<file path="src/rtl/bram_result_reader_pkg.sv">
// Shared definitions for the BRAM result reader.
//   state_t        : reader FSM encoding (IDLE / RUN / DONE)
//   WORDS_PER_ROW  : result words packed into one BRAM1 row
//   WORD_IDX_W     : width of the word index within a row
package bram_result_reader_pkg;

  typedef enum logic [1:0] {
    IDLE = 2'b00,
    RUN  = 2'b01,
    DONE = 2'b10
  } state_t;

  localparam int WORDS_PER_ROW = 4;
  localparam int WORD_IDX_W    = 2;

endpackage

</file>
<file path="src/rtl/bram_result_reader_unpacker.sv">
// bram_row_unpacker: holds one BRAM1 row and streams it out as
// WORDS_PER_ROW words, most significant word first, over valid/ready.
// Ports:
//   clk, reset        clock, asynchronous active-high reset
//   load              capture load_data into the row buffer this cycle
//   load_data         BRAM1 row
//   load_last         the row being loaded is the final row of the run
//   m_ready_i         downstream accept
//   m_valid_o         buffered word available
//   m_data_o          current word
//   m_last_o          current word is the final word of the run
//   row_done_o        last word of the buffered row is accepted this cycle
module bram_row_unpacker
  import bram_result_reader_pkg::*;
#(
  parameter int DWIDTH     = 128,
  parameter int WORD_WIDTH = 32
) (
  input  logic                  clk,
  input  logic                  reset,
  input  logic                  load,
  input  logic [DWIDTH-1:0]     load_data,
  input  logic                  load_last,
  input  logic                  m_ready_i,
  output logic                  m_valid_o,
  output logic [WORD_WIDTH-1:0] m_data_o,
  output logic                  m_last_o,
  output logic                  row_done_o
);

  localparam logic [WORD_IDX_W-1:0] LAST_IDX = WORD_IDX_W'(WORDS_PER_ROW - 1);

  logic [DWIDTH-1:0]     row_buf;
  logic [WORD_IDX_W-1:0] word_idx;
  logic                  buf_valid;
  logic                  row_is_last;
  logic [WORD_WIDTH-1:0] words [WORDS_PER_ROW];
  logic                  accept;

  // Word 0 sits in the top bits of the row.
  for (genvar gi = 0; gi < WORDS_PER_ROW; gi++) begin : g_word
    assign words[gi] = row_buf[DWIDTH-1-gi*WORD_WIDTH -: WORD_WIDTH];
  end

  assign accept     = buf_valid && m_ready_i;
  assign m_valid_o  = buf_valid;
  assign m_data_o   = words[word_idx];
  assign m_last_o   = buf_valid && row_is_last && (word_idx == LAST_IDX);
  assign row_done_o = accept && (word_idx == LAST_IDX);

  // A load never coincides with the final accept of a row: the read that
  // feeds the next row is only issued on that accept, so the data arrives
  // one cycle later.
  always_ff @(posedge clk or posedge reset) begin
    if (reset) begin
      row_buf     <= '0;
      word_idx    <= '0;
      buf_valid   <= 1'b0;
      row_is_last <= 1'b0;
    end else if (load) begin
      row_buf     <= load_data;
      word_idx    <= '0;
      buf_valid   <= 1'b1;
      row_is_last <= load_last;
    end else if (accept) begin
      if (word_idx == LAST_IDX) begin
        word_idx  <= '0;
        buf_valid <= 1'b0;
      end else begin
        word_idx <= word_idx + WORD_IDX_W'(1);
      end
    end
  end

endmodule

</file>
<file path="src/rtl/bram_result_reader.sv">
// bram_result_reader: reads run_count rows from BRAM1 starting at address 0
// and streams each row as four 32-bit words over a valid/ready interface.
// Ports:
//   clk, reset              clock, asynchronous active-high reset
//   start_run_i             start pulse (honoured only in IDLE)
//   run_count_i             number of rows, captured with start_run_i
//   addr_b1_o/ce_b1_o/we_b1_o  BRAM1 read port control (we always 0)
//   q_b1_i                  BRAM1 data, valid the cycle after ce_b1_o
//   m_valid_o/m_ready_i/m_data_o/m_last_o  result word stream
//   idle_o/read_o/done_o    FSM state flags
module bram_result_reader
  import bram_result_reader_pkg::*;
#(
  parameter int CNT_BIT    = 31,
  parameter int DWIDTH     = 128,
  parameter int AWIDTH     = 8,
  parameter int WORD_WIDTH = 32
) (
  input  logic                  clk,
  input  logic                  reset,
  input  logic                  start_run_i,
  input  logic [CNT_BIT-1:0]    run_count_i,
  output logic [AWIDTH-1:0]     addr_b1_o,
  output logic                  ce_b1_o,
  output logic                  we_b1_o,
  input  logic [DWIDTH-1:0]     q_b1_i,
  output logic                  m_valid_o,
  input  logic                  m_ready_i,
  output logic [WORD_WIDTH-1:0] m_data_o,
  output logic                  m_last_o,
  output logic                  idle_o,
  output logic                  read_o,
  output logic                  done_o
);

  state_t               state, state_next;
  logic [CNT_BIT-1:0]   row_total;
  logic [CNT_BIT-1:0]   row_cnt;
  logic                 pending;
  logic                 pending_last;
  logic                 rows_left;
  logic                 issue_last;
  logic                 row_done;
  logic                 buf_valid;
  logic                 ce;

  assign rows_left  = row_cnt < row_total;
  assign issue_last = row_cnt == (row_total - CNT_BIT'(1));

  always_comb begin
    state_next = state;
    ce         = 1'b0;
    idle_o     = 1'b0;
    read_o     = 1'b0;
    done_o     = 1'b0;
    case (state)
      IDLE: begin
        idle_o = 1'b1;
        if (start_run_i) begin
          state_next = (run_count_i == '0) ? DONE : RUN;
        end
      end
      RUN: begin
        read_o = 1'b1;
        // Issue a read when nothing is buffered or in flight, or back-to-back
        // with the accept of the final word of the buffered row.
        ce = rows_left && ((!buf_valid && !pending) || row_done);
        if (m_valid_o && m_ready_i && m_last_o) begin
          state_next = DONE;
        end
      end
      DONE: begin
        done_o     = 1'b1;
        state_next = IDLE;
      end
      default: state_next = IDLE;
    endcase
  end

  always_ff @(posedge clk or posedge reset) begin
    if (reset) begin
      state        <= IDLE;
      row_total    <= '0;
      row_cnt      <= '0;
      pending      <= 1'b0;
      pending_last <= 1'b0;
    end else begin
      state        <= state_next;
      pending      <= ce;
      pending_last <= ce && issue_last;
      if (state == IDLE && start_run_i) begin
        row_total <= run_count_i;
        row_cnt   <= '0;
      end else if (ce) begin
        row_cnt <= row_cnt + CNT_BIT'(1);
      end
    end
  end

  assign addr_b1_o = row_cnt[AWIDTH-1:0];
  assign ce_b1_o   = ce;
  assign we_b1_o   = 1'b0;

  bram_row_unpacker #(
    .DWIDTH     (DWIDTH),
    .WORD_WIDTH (WORD_WIDTH)
  ) u_unpacker (
    .clk        (clk),
    .reset      (reset),
    .load       (pending),
    .load_data  (q_b1_i),
    .load_last  (pending_last),
    .m_ready_i  (m_ready_i),
    .m_valid_o  (buf_valid),
    .m_data_o   (m_data_o),
    .m_last_o   (m_last_o),
    .row_done_o (row_done)
  );

  assign m_valid_o = buf_valid;

endmodule

</file>
<file path="config.mk">
export PLATFORM = asap7
export DESIGN_NAME = bram_result_reader
export DESIGN_NICKNAME = d
export VERILOG_FILES = /design/src/rtl/bram_result_reader_pkg.sv /design/src/rtl/bram_result_reader_unpacker.sv /design/src/rtl/bram_result_reader.sv
export SDC_FILE = /design/constraint.sdc
export NUM_CORES = 1
export LEC_CHECK = 0
export ABC_AREA = 1
export BUFFER_PORTS_ARGS = -buffer_cell BUFx2_ASAP7_75t_R
export CORE_MARGIN = 0.5
export CORE_UTILIZATION = 25
export CORNER = BC
export CTS_CLUSTER_DIAMETER = 25
export CTS_CLUSTER_SIZE = 30
export DETAILED_ROUTE_END_ITERATION = 8
export PLACE_DENSITY = 0.49
export SKIP_LAST_GASP = 1
export SYNTH_ARGS = -nofsm -noshare
export SYNTH_HDL_FRONTEND = slang
export SYNTH_SLANG_ARGS = --single-unit
</file>
<file path="constraint.sdc">
# times in ps, capacitances in fF
create_clock -name clk -period 440 [get_ports clk]
set_input_delay 66 -clock clk [delete_from_list [all_inputs] [get_ports clk]]
set_output_delay 66 -clock clk [all_outputs]
set_load 1 [all_outputs]
</file>
# Word-level counts from Yosys, hierarchy flattened
# Index checks and enable logic that the tools add are counted.
# classes
magnitude_cmp	2
n_reduce_logical	19
addsub	3
n_eq_ne	6
bitwise	1
mux	19
# ops
cell	count
32-bit binary-select mux with 2-bit select	1
32-bit two-way mux	2
31-bit two-way mux	2
31-bit by 1-bit adder with 31-bit output (second input constant)	1
31-bit equality test	1
31-bit logical NOT	1
31-bit less-than comparator	1
31-bit by 1-bit subtractor with 31-bit output (second input constant)	1
2-bit two-way mux	6
1-bit logical AND	9
1-bit two-way mux	7
2-bit nonzero test	3
2-bit equality test (second input constant)	2
2-bit inequality test (second input constant)	2
2-bit case mux with 2 select lines	1
2-bit AND reduction	2
3-bit greater-or-equal comparator (second input constant)	1
2-bit inverter with 3-bit output	1
2-bit by 1-bit adder with 2-bit output (second input constant)	1
2-bit by 1-bit equality test with 1-bit output (second input constant)	1
1-bit logical NOT	2
2-bit logical NOT	1
1-bit logical OR	1
# totals
ff_bits	198
input_bits	163
out_inout_bits	47
word_cells	59

# Depth between registers and ports, before layout
# Gate-level depths: netlist (run 1).
# logic_depth
ltp_word	7
depth_mapped	14
ltp_nobuf	13

# Cells and area by module
# A second synthesis (run 1) with hierarchy kept.
# unflattened
cells_unflattened	1340
hier_area_um2	194.249
# by_module_without_submodules
mod	area_each_um2	instances	cells_each	seq_area_each_um2
bram_row_unpacker	107.061	1	684	50.039
bram_result_reader	87.188	1	656	25.019

# Least setup slack after synthesis (run 1)
# OpenSTA, ideal clock, no wires.
# synth_timing
path_kind	reg-to-output
from	register row_cnt[29]
to	output port ce_b1_o
t_required_ps	374.0
n_path_buf	1
path_slack_ps	150.4
arrival_ps	223.6
stages_incl_launch_ff	9
path_cell_list	DFFASRHQNx1 -> XOR2x2 -> INVx1 -> AND4x1 -> NAND2x1 -> OR3x1 -> OAI21x1 -> INVx3 -> BUFx4f
# synth_between
elab_chain_cells	3
# synth_lines
item	line_no	rtl
start, declared	bram_result_reader.sv:38	logic [CNT_BIT-1:0] row_cnt;
start signal, assigned	bram_result_reader.sv:95	row_cnt <= row_cnt + CNT_BIT'(1);
31-bit less-than comparator	bram_result_reader.sv:47	assign rows_left = row_cnt < row_total;
1-bit logical AND	bram_result_reader.sv:67	ce = rows_left && ((!buf_valid && !pending) || row_done);
1-bit two-way mux	bram_result_reader.sv:56	case (state)
end, declared	bram_result_reader.sv:24	output logic ce_b1_o,
# No other way between the ends.

# Final worst setup path (run 1)
# Ends and elaborated chain as after synthesis.

==> impl_metrics.tcl, run 1 <==
set metrics [dict create \
    rr_startpoint "row_cnt[29]" \
    syn_inst 1252 \
    ctsResizeCount 0 \
    hold_class "input pin to flip-flop" \
    maxCapViolations 0 \
    start_util 0.251 \
    netlist_area_sq_um 173 \
    std_cell_rows 97 \
    slew_violations 0 \
    cp.required_ps 374 \
    crit_type "flip-flop to primary output" \
    ys_types 35 \
    clockBufferDepth 2 \
    dp_slack_ps 109 \
    pwr-share-comb 0.512 \
    switching_share 0.406 \
    setup_tns_ps 0 \
    num_vias 12000 \
    worst_pin_slew_ps 255 \
    antenna_cells 0 \
    syn_to_final_growth_pct 19.7 \
    synthTopCellsByArea "DFFASRHQNx1 43%, AO21x1 15%, NOR2x1 12%" \
    crit_fanout 20 \
    critPathCaptureType "primary output" \
    outcome "complete, no violations" \
    grt_pass1_wl_mm 6.18 \
    postCtsSetupBuffers 0 \
    fp.dieW_um 27.3 \
    cp_data_arrival_time_ps 333 \
    ir_drop_v 0.00477 \
    synth-main-ff-cell "DFFASRHQNx1" \
    fp.dieH_um 27.3 \
    slowest_delay_ps 58 \
    crit_start "row_cnt[29]" \
    async_flop_share 1.00 \
    place_inst 1822 \
    ant_nets 0 \
    cts_max_level 4 \
    die_area_sq_um 745 \
    grt_pass1_vias 10900 \
    overflow 0 \
    postLayoutCellArea_sq_um 207 \
    place_congestion 0.544 \
    avgSynthCellArea_sq_um 0.138 \
    grt_usage 0.0674 \
    dpl_cell_area_sq_um 198 \
    postCtsHoldBufs 0 \
    hold_start "q_b1_i[104]" \
    clockRootBuffer "BUFx8" \
    grt_max_degree 95 \
    totalWireLength_mm 4.11 \
    ioPinCount 210 \
    clock_sinks 198 \
    numCtsBuffers 17 \
    cp-start-kind "flip-flop" \
    p_clk_frac 0.168 \
    final-setup-viol-count 0 \
    hold_violations 0 \
    clk_latency_ps 65 \
    post-synth-top-count-cell "AO21x1" \
    powerDensity_nw_per_um2 21100 \
    drive_gt1_frac 0.233 \
    nets 1761 \
    maxSlewHeadroom 0.202 \
    fin_skew_ps 7.37 \
    clk_pin_slew_ps 15 \
    drcViolationCount 0 \
    wl_per_cell_um 2.22 \
    ys_seq_area_frac 0.434 \
    drtPass1Iterations 4 \
    setup_slack_ps 41.3 \
    fmax_ghz 2.51 \
    finalCritPeriodShare 0.906 \
    dpl.hpwl_mm 2.98 \
    switching_power_mw 1.77 \
    fin_cells 1853 \
    synth-seq-cells 198 \
    core_sq_um 687 \
    ys_top_cells_by_count "295 x AO21x1, 237 x NOR2x1, 198 x DFFASRHQNx1, 132 x NAND2x1, 79 x BUFx2" \
    drtIter0Drc 275 \
    port-buffer-count 208 \
    synth_top_area_share 0.434 \
    synth_largest_area_cell "DFFASRHQNx1" \
    min_period_ps 399 \
    vias_per_cell 6.45 \
    power.leakage_nw 98.2 \
    crit_slowest_cell "DFFASRHQNx1" \
    crit_path_cell_trace "XOR2x2 > INVx1 > AND4x1 > NAND2x1 > OR3x1 > OAI21x1 > INVx3 > BUFx2" \
    power_frac_seq 0.320 \
    cts_tree "built" \
    p_int_mw 2.59 \
    rsz0062_at_grt "false" \
    yosys_warnings 1 \
    n_fill_cell 3243 \
]
[area by class of cell]
type	count	area [sq um]	area share
clock buffer	21	6.02	0.0291
clock inverter	10	2.64	0.0128
inverter	71	3.30	0.0159
multi-input combinational	890	87.4	0.423
sequential	198	75.1	0.363
tap	243	7.09	0.0343
tie	199	8.70	0.0421
timing repair buffer	221	16.6	0.0802
[power by group through the flow]
stage / Clock, mW / Combinational [mW] / Sequential (mW)
after global placement: 0 / 2.24 / 1.41
final: 0.734 / 2.23 / 1.40
after detailed placement: 0 / 2.24 / 1.41
after CTS: 0.752 / 2.25 / 1.40
after global routing: 0.774 / 2.35 / 1.42
after floorplan: 0 / 2.02 / 1.31
[registers in the layout, indices dropped and copies added, names as in the netlist]
register	cells
u_unpacker.row_is_last	1
row_cnt	31
state	2
pending	1
pending_last	1
u_unpacker.m_valid_o	1
u_unpacker.row_buf	128
u_unpacker.word_idx	2
row_total	31
[layout by cell type (no fill, tap or decap), types with 2 or more instances in the layout]
cell,Yosys,routed
AND2x2,21,21
AND3x1,16,15
AND4x1,4,4
AO21x1,295,295
AOI21x1,16,16
AOI22x1,2,2
BUFx12,0,2
BUFx16f,0,16
BUFx2,79,209
BUFx3,8,8
BUFx6f,2,5
BUFx8,0,2
CKINVDCx5p33,0,3
CKINVDCx6p67,0,3
DFFASRHQNx1,198,198
INVx1,65,62
INVx2,5,6
INVx3,1,2
INVx5,0,3
MAJx2,6,6
NAND2x1,132,132
NAND3x1,14,14
NOR2x1,237,237
NOR2x2,2,2
NOR3x1,5,5
OA21x2,11,11
OAI21x1,41,41
OR4x1,12,12
TIEHIx1,1,198
XNOR2x2,25,25
XOR2x2,43,43
[critical path, delay by kind of cell (launching register included)]
| kind | cells | cell delay, ps |
|---|---|---|
| AOI/OAI and AO/OA | 1 | 32 |
| DFF | 1 | 58 |
| xor gates and xnor gates | 1 | 30 |
| and+or+nand+nor | 3 | 64 |
| buffers and inverters | 3 | 75 |
[metal layers]
metal	global-route usage	up-vias	routed length, um
M1	-	4539	-
M2	0.163	6758	1720
M3	0.125	551	1870
M4	0.0252	113	385
M5	0.0192	0	134
M6	0	0	0
M7	0	-	0
[through the flow]
step	hold slack (ps)	utilization	total power, mW
finish	11.3	0.301	4.36
global route	6.21	0.301	4.55
CTS	7.83	0.301	4.40
detailed placement	42.6	0.288	3.65
global placement	43.3	0.288	3.65
floorplan	40.4	-	3.33
[path summary, 6_finish.rpt]
check / slack, ps / to / cells after the start
max in group asynchronous: 330 / row_total[7] / 3
max reg2reg: 122 / row_cnt[22] / 10
min reg2reg: 41 / u_unpacker.row_is_last / 2
min in group asynchronous: 13 / u_unpacker.word_idx[0] / 2
max: 41 / ce_b1_o / 8
min: 11 / u_unpacker.row_buf[104] / 2
[cells by family (layout without fill, tap and decap cells)]
| kind of cell | Yosys count | after routing | synth area share |
|---|---|---|---|
| and+or+nand+nor | 448 | 448 | 0.240 |
| adders and majority gates | 6 | 6 | 0.00456 |
| other | 2 | 199 | 0.000506 |
| buffers and inverters | 162 | 323 | 0.0590 |
| AOI/OAI and AO/OA | 367 | 367 | 0.198 |
| DFF | 198 | 198 | 0.434 |
| xor gates and xnor gates | 69 | 69 | 0.0641 |
Power figures use the tool's default switching activity.
==> run 2, diff against run 1 <==
CORE_ASPECT_RATIO = 1.75   (was unset)
PLACE_DENSITY = 0.48   (was 0.49)
clock period = 460 ps   (was 440 ps; I/O delays follow)
==> impl_metrics.tcl, run 2 (synthesized netlist as in run 1, its figures left out) <==
set metrics [dict create \
    cp-start-kind "flip-flop" \
    postLayoutCellArea_sq_um 206 \
    clockBufferDepth 2 \
    switching_share 0.409 \
    vias_per_cell 6.34 \
    crit_path_cell_trace "XOR2x2 > INVx1 > AND4x1 > NAND2x1 > OR3x1 > OAI21x1 > INVx3 > BUFx2" \
    drive_gt1_frac 0.232 \
    switching_power_mw 1.69 \
    setup_tns_ps 0 \
    power.leakage_nw 97.8 \
    powerDensity_nw_per_um2 20100 \
    crit_slowest_cell "DFFASRHQNx1" \
    critPathCaptureType "primary output" \
    postCtsHoldBufs 0 \
    overflow 0 \
    totalWireLength_mm 4.22 \
    drtPass1Iterations 3 \
    wl_per_cell_um 2.26 \
    syn_to_final_growth_pct 19.4 \
    hold_class "input pin to flip-flop" \
    fp.dieH_um 35.8 \
    die_area_sq_um 747 \
    dpl.hpwl_mm 3.12 \
    final_cell_mix "295 x AO21x1, 237 x NOR2x1, 209 x BUFx2, 198 x DFFASRHQNx1, 198 x TIEHIx1" \
    numCtsBuffers 17 \
    critPathTopFamily "buffers and inverters" \
    grt_max_degree 129 \
    finalCritPeriodShare 0.851 \
    start_util 0.252 \
    crit_type "flip-flop to primary output" \
    postCtsSetupBuffers 0 \
    pwr-share-comb 0.517 \
    cts_tree "built" \
    fp.dieW_um 20.9 \
    num_vias 11800 \
    clk_pin_slew_ps 16 \
    grt_usage 0.0691 \
    clk_latency_ps 64 \
    place_congestion 0.538 \
    ant_nets 0 \
    antenna_cells 0 \
    outcome "finished with violations" \
    ioPinCount 210 \
    cp.required_ps 391 \
    n_fill_cell 3190 \
    utilization 0.301 \
    maxCapViolations 0 \
    top_register "u_unpacker.row_buf" \
    clock_sinks 198 \
    port-buffer-count 208 \
    slew_violations 18 \
    min_period_ps 392 \
    hold_violations 0 \
    final_common_cell "AO21x1" \
    std_cell_rows 128 \
    worst_pin_slew_ps 326 \
    power_frac_seq 0.322 \
    dpl_cell_area_sq_um 198 \
    final-setup-viol-count 0 \
    p_clk_frac 0.161 \
    drcViolationCount 0 \
    ir_drop_v 0.00636 \
    drtIter0Drc 193 \
    core_sq_um 685 \
    worst-path-buf-inv 3 \
    violations "slew limit" \
    ctsResizeCount 0 \
    largest_reg_flops 128 \
    fmax_ghz 2.55 \
    clockRootBuffer "BUFx8" \
    cp_data_arrival_time_ps 323 \
    reg_top3 "u_unpacker.row_buf: 128 flops, row_cnt: 31 flops, row_total: 31 flops" \
    grt_pass1_wl_mm 6.35 \
    p_int_mw 2.45 \
    rsz0062_at_grt "false" \
    maxSlewHeadroom -0.0174 \
    nets 1760 \
    grt_pass1_vias 11000 \
    slowest_delay_ps 57 \
    fin_skew_ps 6.35 \
    crit_fanout 17 \
    cts_max_level 4 \
]
## run 2: cell count changes in the layout (fill, tap and decap cells not counted), moves of 2 or more
| cell | previous run | this run |
|---|---|---|
| BUFx6f | 5 | 2 |
| INVx5 | 3 | 5 |
| INVx3 | 2 | 4 |
| CKINVDCx6p67 | 3 | 0 |
| BUFx12 | 2 | 0 |
## run 2: path summary, 6_finish.rpt
| kind | slack, ps | cells after the start | endpoint | startpoint |
|---|---|---|---|---|
| min | 15 | 2 | u_unpacker.row_buf[123] | q_b1_i[123] |
| max in group asynchronous | 316 | 3 | u_unpacker.row_buf[50] | reset |
| max reg2reg | 139 | 10 | row_cnt[27] | row_cnt[29] |
| min in group asynchronous | 19 | 2 | u_unpacker.row_buf[36] | reset |
| max | 68 | 8 | ce_b1_o | row_cnt[29] |
| min reg2reg | 42 | 2 | u_unpacker.row_is_last | pending_last |
## run 2: metal layers
layer | vias up | wire length [um] | track usage | part of all wire
M7 | - | 0 | 0 | 0
M6 | 0 | 0 | 0 | 0
M5 | 0 | 98 | 0.0192 | 0.023
M4 | 67 | 303 | 0.0182 | 0.072
M3 | 514 | 2220 | 0.149 | 0.53
M2 | 6701 | 1600 | 0.148 | 0.38
M1 | 4536 | - | - | -
## run 2: cell type report
cell class	count	area, sq um	share of cell area
flip-flops and latches	198	75.1	0.364
inverters	71	3.28	0.0159
clock buffers	19	5.55	0.0269
multi-input cells	890	87.4	0.424
clock inverters	12	2.27	0.0110
well taps	256	7.46	0.0362
repair buffers	220	16.6	0.0803
tie cells	199	8.70	0.0422
## run 2: stage by stage
stage          total power, mW  cells  worst slack [ps]  hold slack [ps]
3_5_place_dp              3.50   1833               129             42.3
6_report                  4.14   1865              68.4             15.3
4_1_cts                   4.18   1864              56.4             9.85
2_1_floorplan             3.19   1449              16.6             40.4
5_1_grt                   4.31   1865              52.1             10.1
3_3_place_gp              3.49   1833               134             42.0
## run 2: power groups by stage
stage	clock (mW)	combinational (mW)	sequential, mW
2_1_floorplan	0	1.93	1.26
3_3_place_gp	0	2.14	1.35
3_5_place_dp	0	2.15	1.35
4_1_cts	0.685	2.16	1.34
5_1_grt	0.701	2.25	1.36
6_report	0.667	2.14	1.33
==> run 3, diff against run 2 <==
--- a/config.mk
+++ b/config.mk
@@ -17,4 +17,5 @@
 export PLACE_DENSITY = 0.48
 export SKIP_LAST_GASP = 1
+export SLEW_MARGIN = 40
 export SYNTH_ARGS = -nofsm -noshare
 export SYNTH_HDL_FRONTEND = slang
==> constraint.sdc (replaced) <==
# times in ps, capacitances in fF
create_clock -name clk -period 460 [get_ports clk]
set_input_delay 46 -clock clk [delete_from_list [all_inputs] [get_ports clk]]
set_output_delay 46 -clock clk [all_outputs]
set_load 1 [all_outputs]
==> impl_metrics.tcl, run 3 (synthesized netlist as in run 1, its figures left out) <==
set metrics [dict create \
    dr_wl_m3_mm 2.29 \
    critPathTopFamily "compound AO/OA/AOI/OAI gates" \
    postCtsHoldBufs 234 \
    powerDensity_nw_per_um2 18700 \
    start_util 0.252 \
    cp_data_arrival_time_ps 324 \
    vias_per_cell 6.11 \
    syn_to_final_growth_pct 30.1 \
    cp.required_ps 414 \
    seq_area_sq_um 75.1 \
    hold_start "run_count_i[0]" \
    fp.dieW_um 20.9 \
    antenna_cells 0 \
    dp_slack_ps 143 \
    finalCritPeriodShare 0.803 \
    clk_pin_slew_ps 12 \
    std_cell_rows 128 \
    reg_top3 "u_unpacker.row_buf: 128 flops, row_cnt: 31 flops, row_total: 31 flops" \
    rr_startpoint "row_cnt[3]" \
    maxCapViolations 0 \
    setup_tns_ps 0 \
    setup_slack_ps 90.5 \
    place_congestion 0.528 \
    cts_tree "built" \
    core_sq_um 685 \
    critPathCaptureType "primary output" \
    wl_per_cell_um 2.04 \
    outcome "complete, no violations" \
    numCtsBuffers 17 \
    reg2reg_to "row_cnt[26]" \
    multi_input_area_sq_um 87.4 \
    wl_m4_um 302 \
    dpl.hpwl_mm 3.11 \
    crit_type "flip-flop to primary output" \
    worst-path-buf-inv 3 \
    grtUsagem3 0.156 \
    top_register "u_unpacker.row_buf" \
    grt_use_m2 0.152 \
    ctsResizeCount 0 \
    min_to "row_total[0]" \
    gr-usage-m4 0.0199 \
    final_cell_mix "448 x BUFx2, 295 x AO21x1, 237 x NOR2x1, 198 x DFFASRHQNx1, 198 x TIEHIx1" \
    ir_drop_v 0.00492 \
    maxSlewHeadroom 0.302 \
    num_vias 12900 \
    fmax_ghz 2.71 \
    ff2ff_path_depth 12 \
    clock_sinks 198 \
    postCtsSetupBuffers 0 \
    crit_fanout 15 \
    totalWireLength_mm 4.31 \
    final_common_cell "BUFx2" \
    clk_latency_ps 68 \
    ant_nets 0 \
    clockBufferDepth 2 \
    r2r_setup_slack_ps 138 \
    whs_path_depth 3 \
    rsz0062_at_grt "false" \
    port-buffer-count 208 \
    drcViolationCount 0 \
    fin_skew_ps 11.8 \
    utilization 0.328 \
    grt_usage 0.0713 \
    hold_class "input pin to flip-flop" \
    overflow 0 \
    grt_pass1_vias 12300 \
    drtPass1Iterations 3 \
    clockRootBuffer "BUFx8" \
    ioPinCount 210 \
    min_period_ps 370 \
    fp.dieH_um 35.8 \
    power.leakage_nw 110 \
    cp-start-kind "flip-flop" \
    n_fill_cell 3287 \
    crit_path_cell_trace "XOR2x2 > INVx1 > NAND2x1 > NOR2x1 > AOI21x1 > OAI21x1 > AOI21x1 > OAI21x1 > INVx3 > BUFx2" \
    grt.busiest_layer "M3" \
    final-setup-viol-count 0 \
    die_area_sq_um 747 \
    slowest_delay_ps 62 \
    holdWs_ps 6.17 \
    grt_pass1_wl_mm 6.58 \
    wl_m2_mm 1.63 \
    hold_violations 0 \
    largest_reg_flops 128 \
    crit_slowest_cell "DFFASRHQNx1" \
    nets 2007 \
    cts_max_level 4 \
    drive_gt1_frac 0.334 \
    worst_pin_slew_ps 223 \
    drtIter0Drc 176 \
    slew_violations 0 \
    grt_max_degree 112 \
]
## run 3: changes by cell type in the layout (fill, tap and decap cells not counted)
cell | previous run | this run
CKINVDCx8 | 2 | 1
BUFx2 | 209 | 448
INVx5 | 5 | 4
BUFx6f | 2 | 6
BUFx8 | 2 | 1
BUFx12 | 0 | 1
BUFx16f | 17 | 20
CKINVDCx5p33 | 3 | 1
INVx3 | 4 | 5
INVx4 | 1 | 2
CKINVDCx6p67 | 0 | 1
## run 3: worst max path at each step
stage / start / endpoint / depth (start not counted)
floorplan: reset / pending / 1
global placement: row_cnt[29] / row_cnt[26] / 10
detailed placement: row_cnt[29] / row_cnt[25] / 10
CTS: row_cnt[3] / ce_b1_o / 10
global route: u_unpacker.word_idx[1] / ce_b1_o / 10
finish: row_cnt[3] / ce_b1_o / 10
## run 3: layout make-up
cell class / count / share of cell area
Clock buffer: 18 / 0.0246
Inverter: 71 / 0.0146
Sequential cell: 198 / 0.334
Tie cell: 199 / 0.0387
Timing Repair Buffer: 467 / 0.158
Multi-Input combinational cell: 890 / 0.389
Tap cell: 256 / 0.0332
Clock inverter: 11 / 0.00765
## run 3: per-layer routing
| metal | vias to the layer above | share of wire |
|---|---|---|
| M4 | 71 | 0.070 |
| M3 | 527 | 0.53 |
| M2 | 7270 | 0.38 |
| M1 | 5029 | - |
| M6 | 0 | 0 |
| M7 | - | 0 |
| M5 | 0 | 0.019 |
## run 3: worst min-delay path, cell delays in order
cell	delay, ps
BUFx2	10
BUFx2	14
AO21x1	15
## run 3: metrics by stage
stage	total power, mW	instances	area (sq um)
2_1_floorplan	3.19	1449	181
3_3_place_gp	3.51	1835	198
3_5_place_dp	3.51	1837	199
4_1_cts	4.23	2100	223
5_1_grt	4.38	2110	225
6_report	4.20	2110	225
## run 3: report_power, final
| part | internal (mW) | switching [mW] |
|---|---|---|
| Sequential | 1.02 | 0.316 |
| Clock | 0.367 | 0.295 |
| Combinational | 1.11 | 1.10 |
| Total | 2.49 | 1.71 |
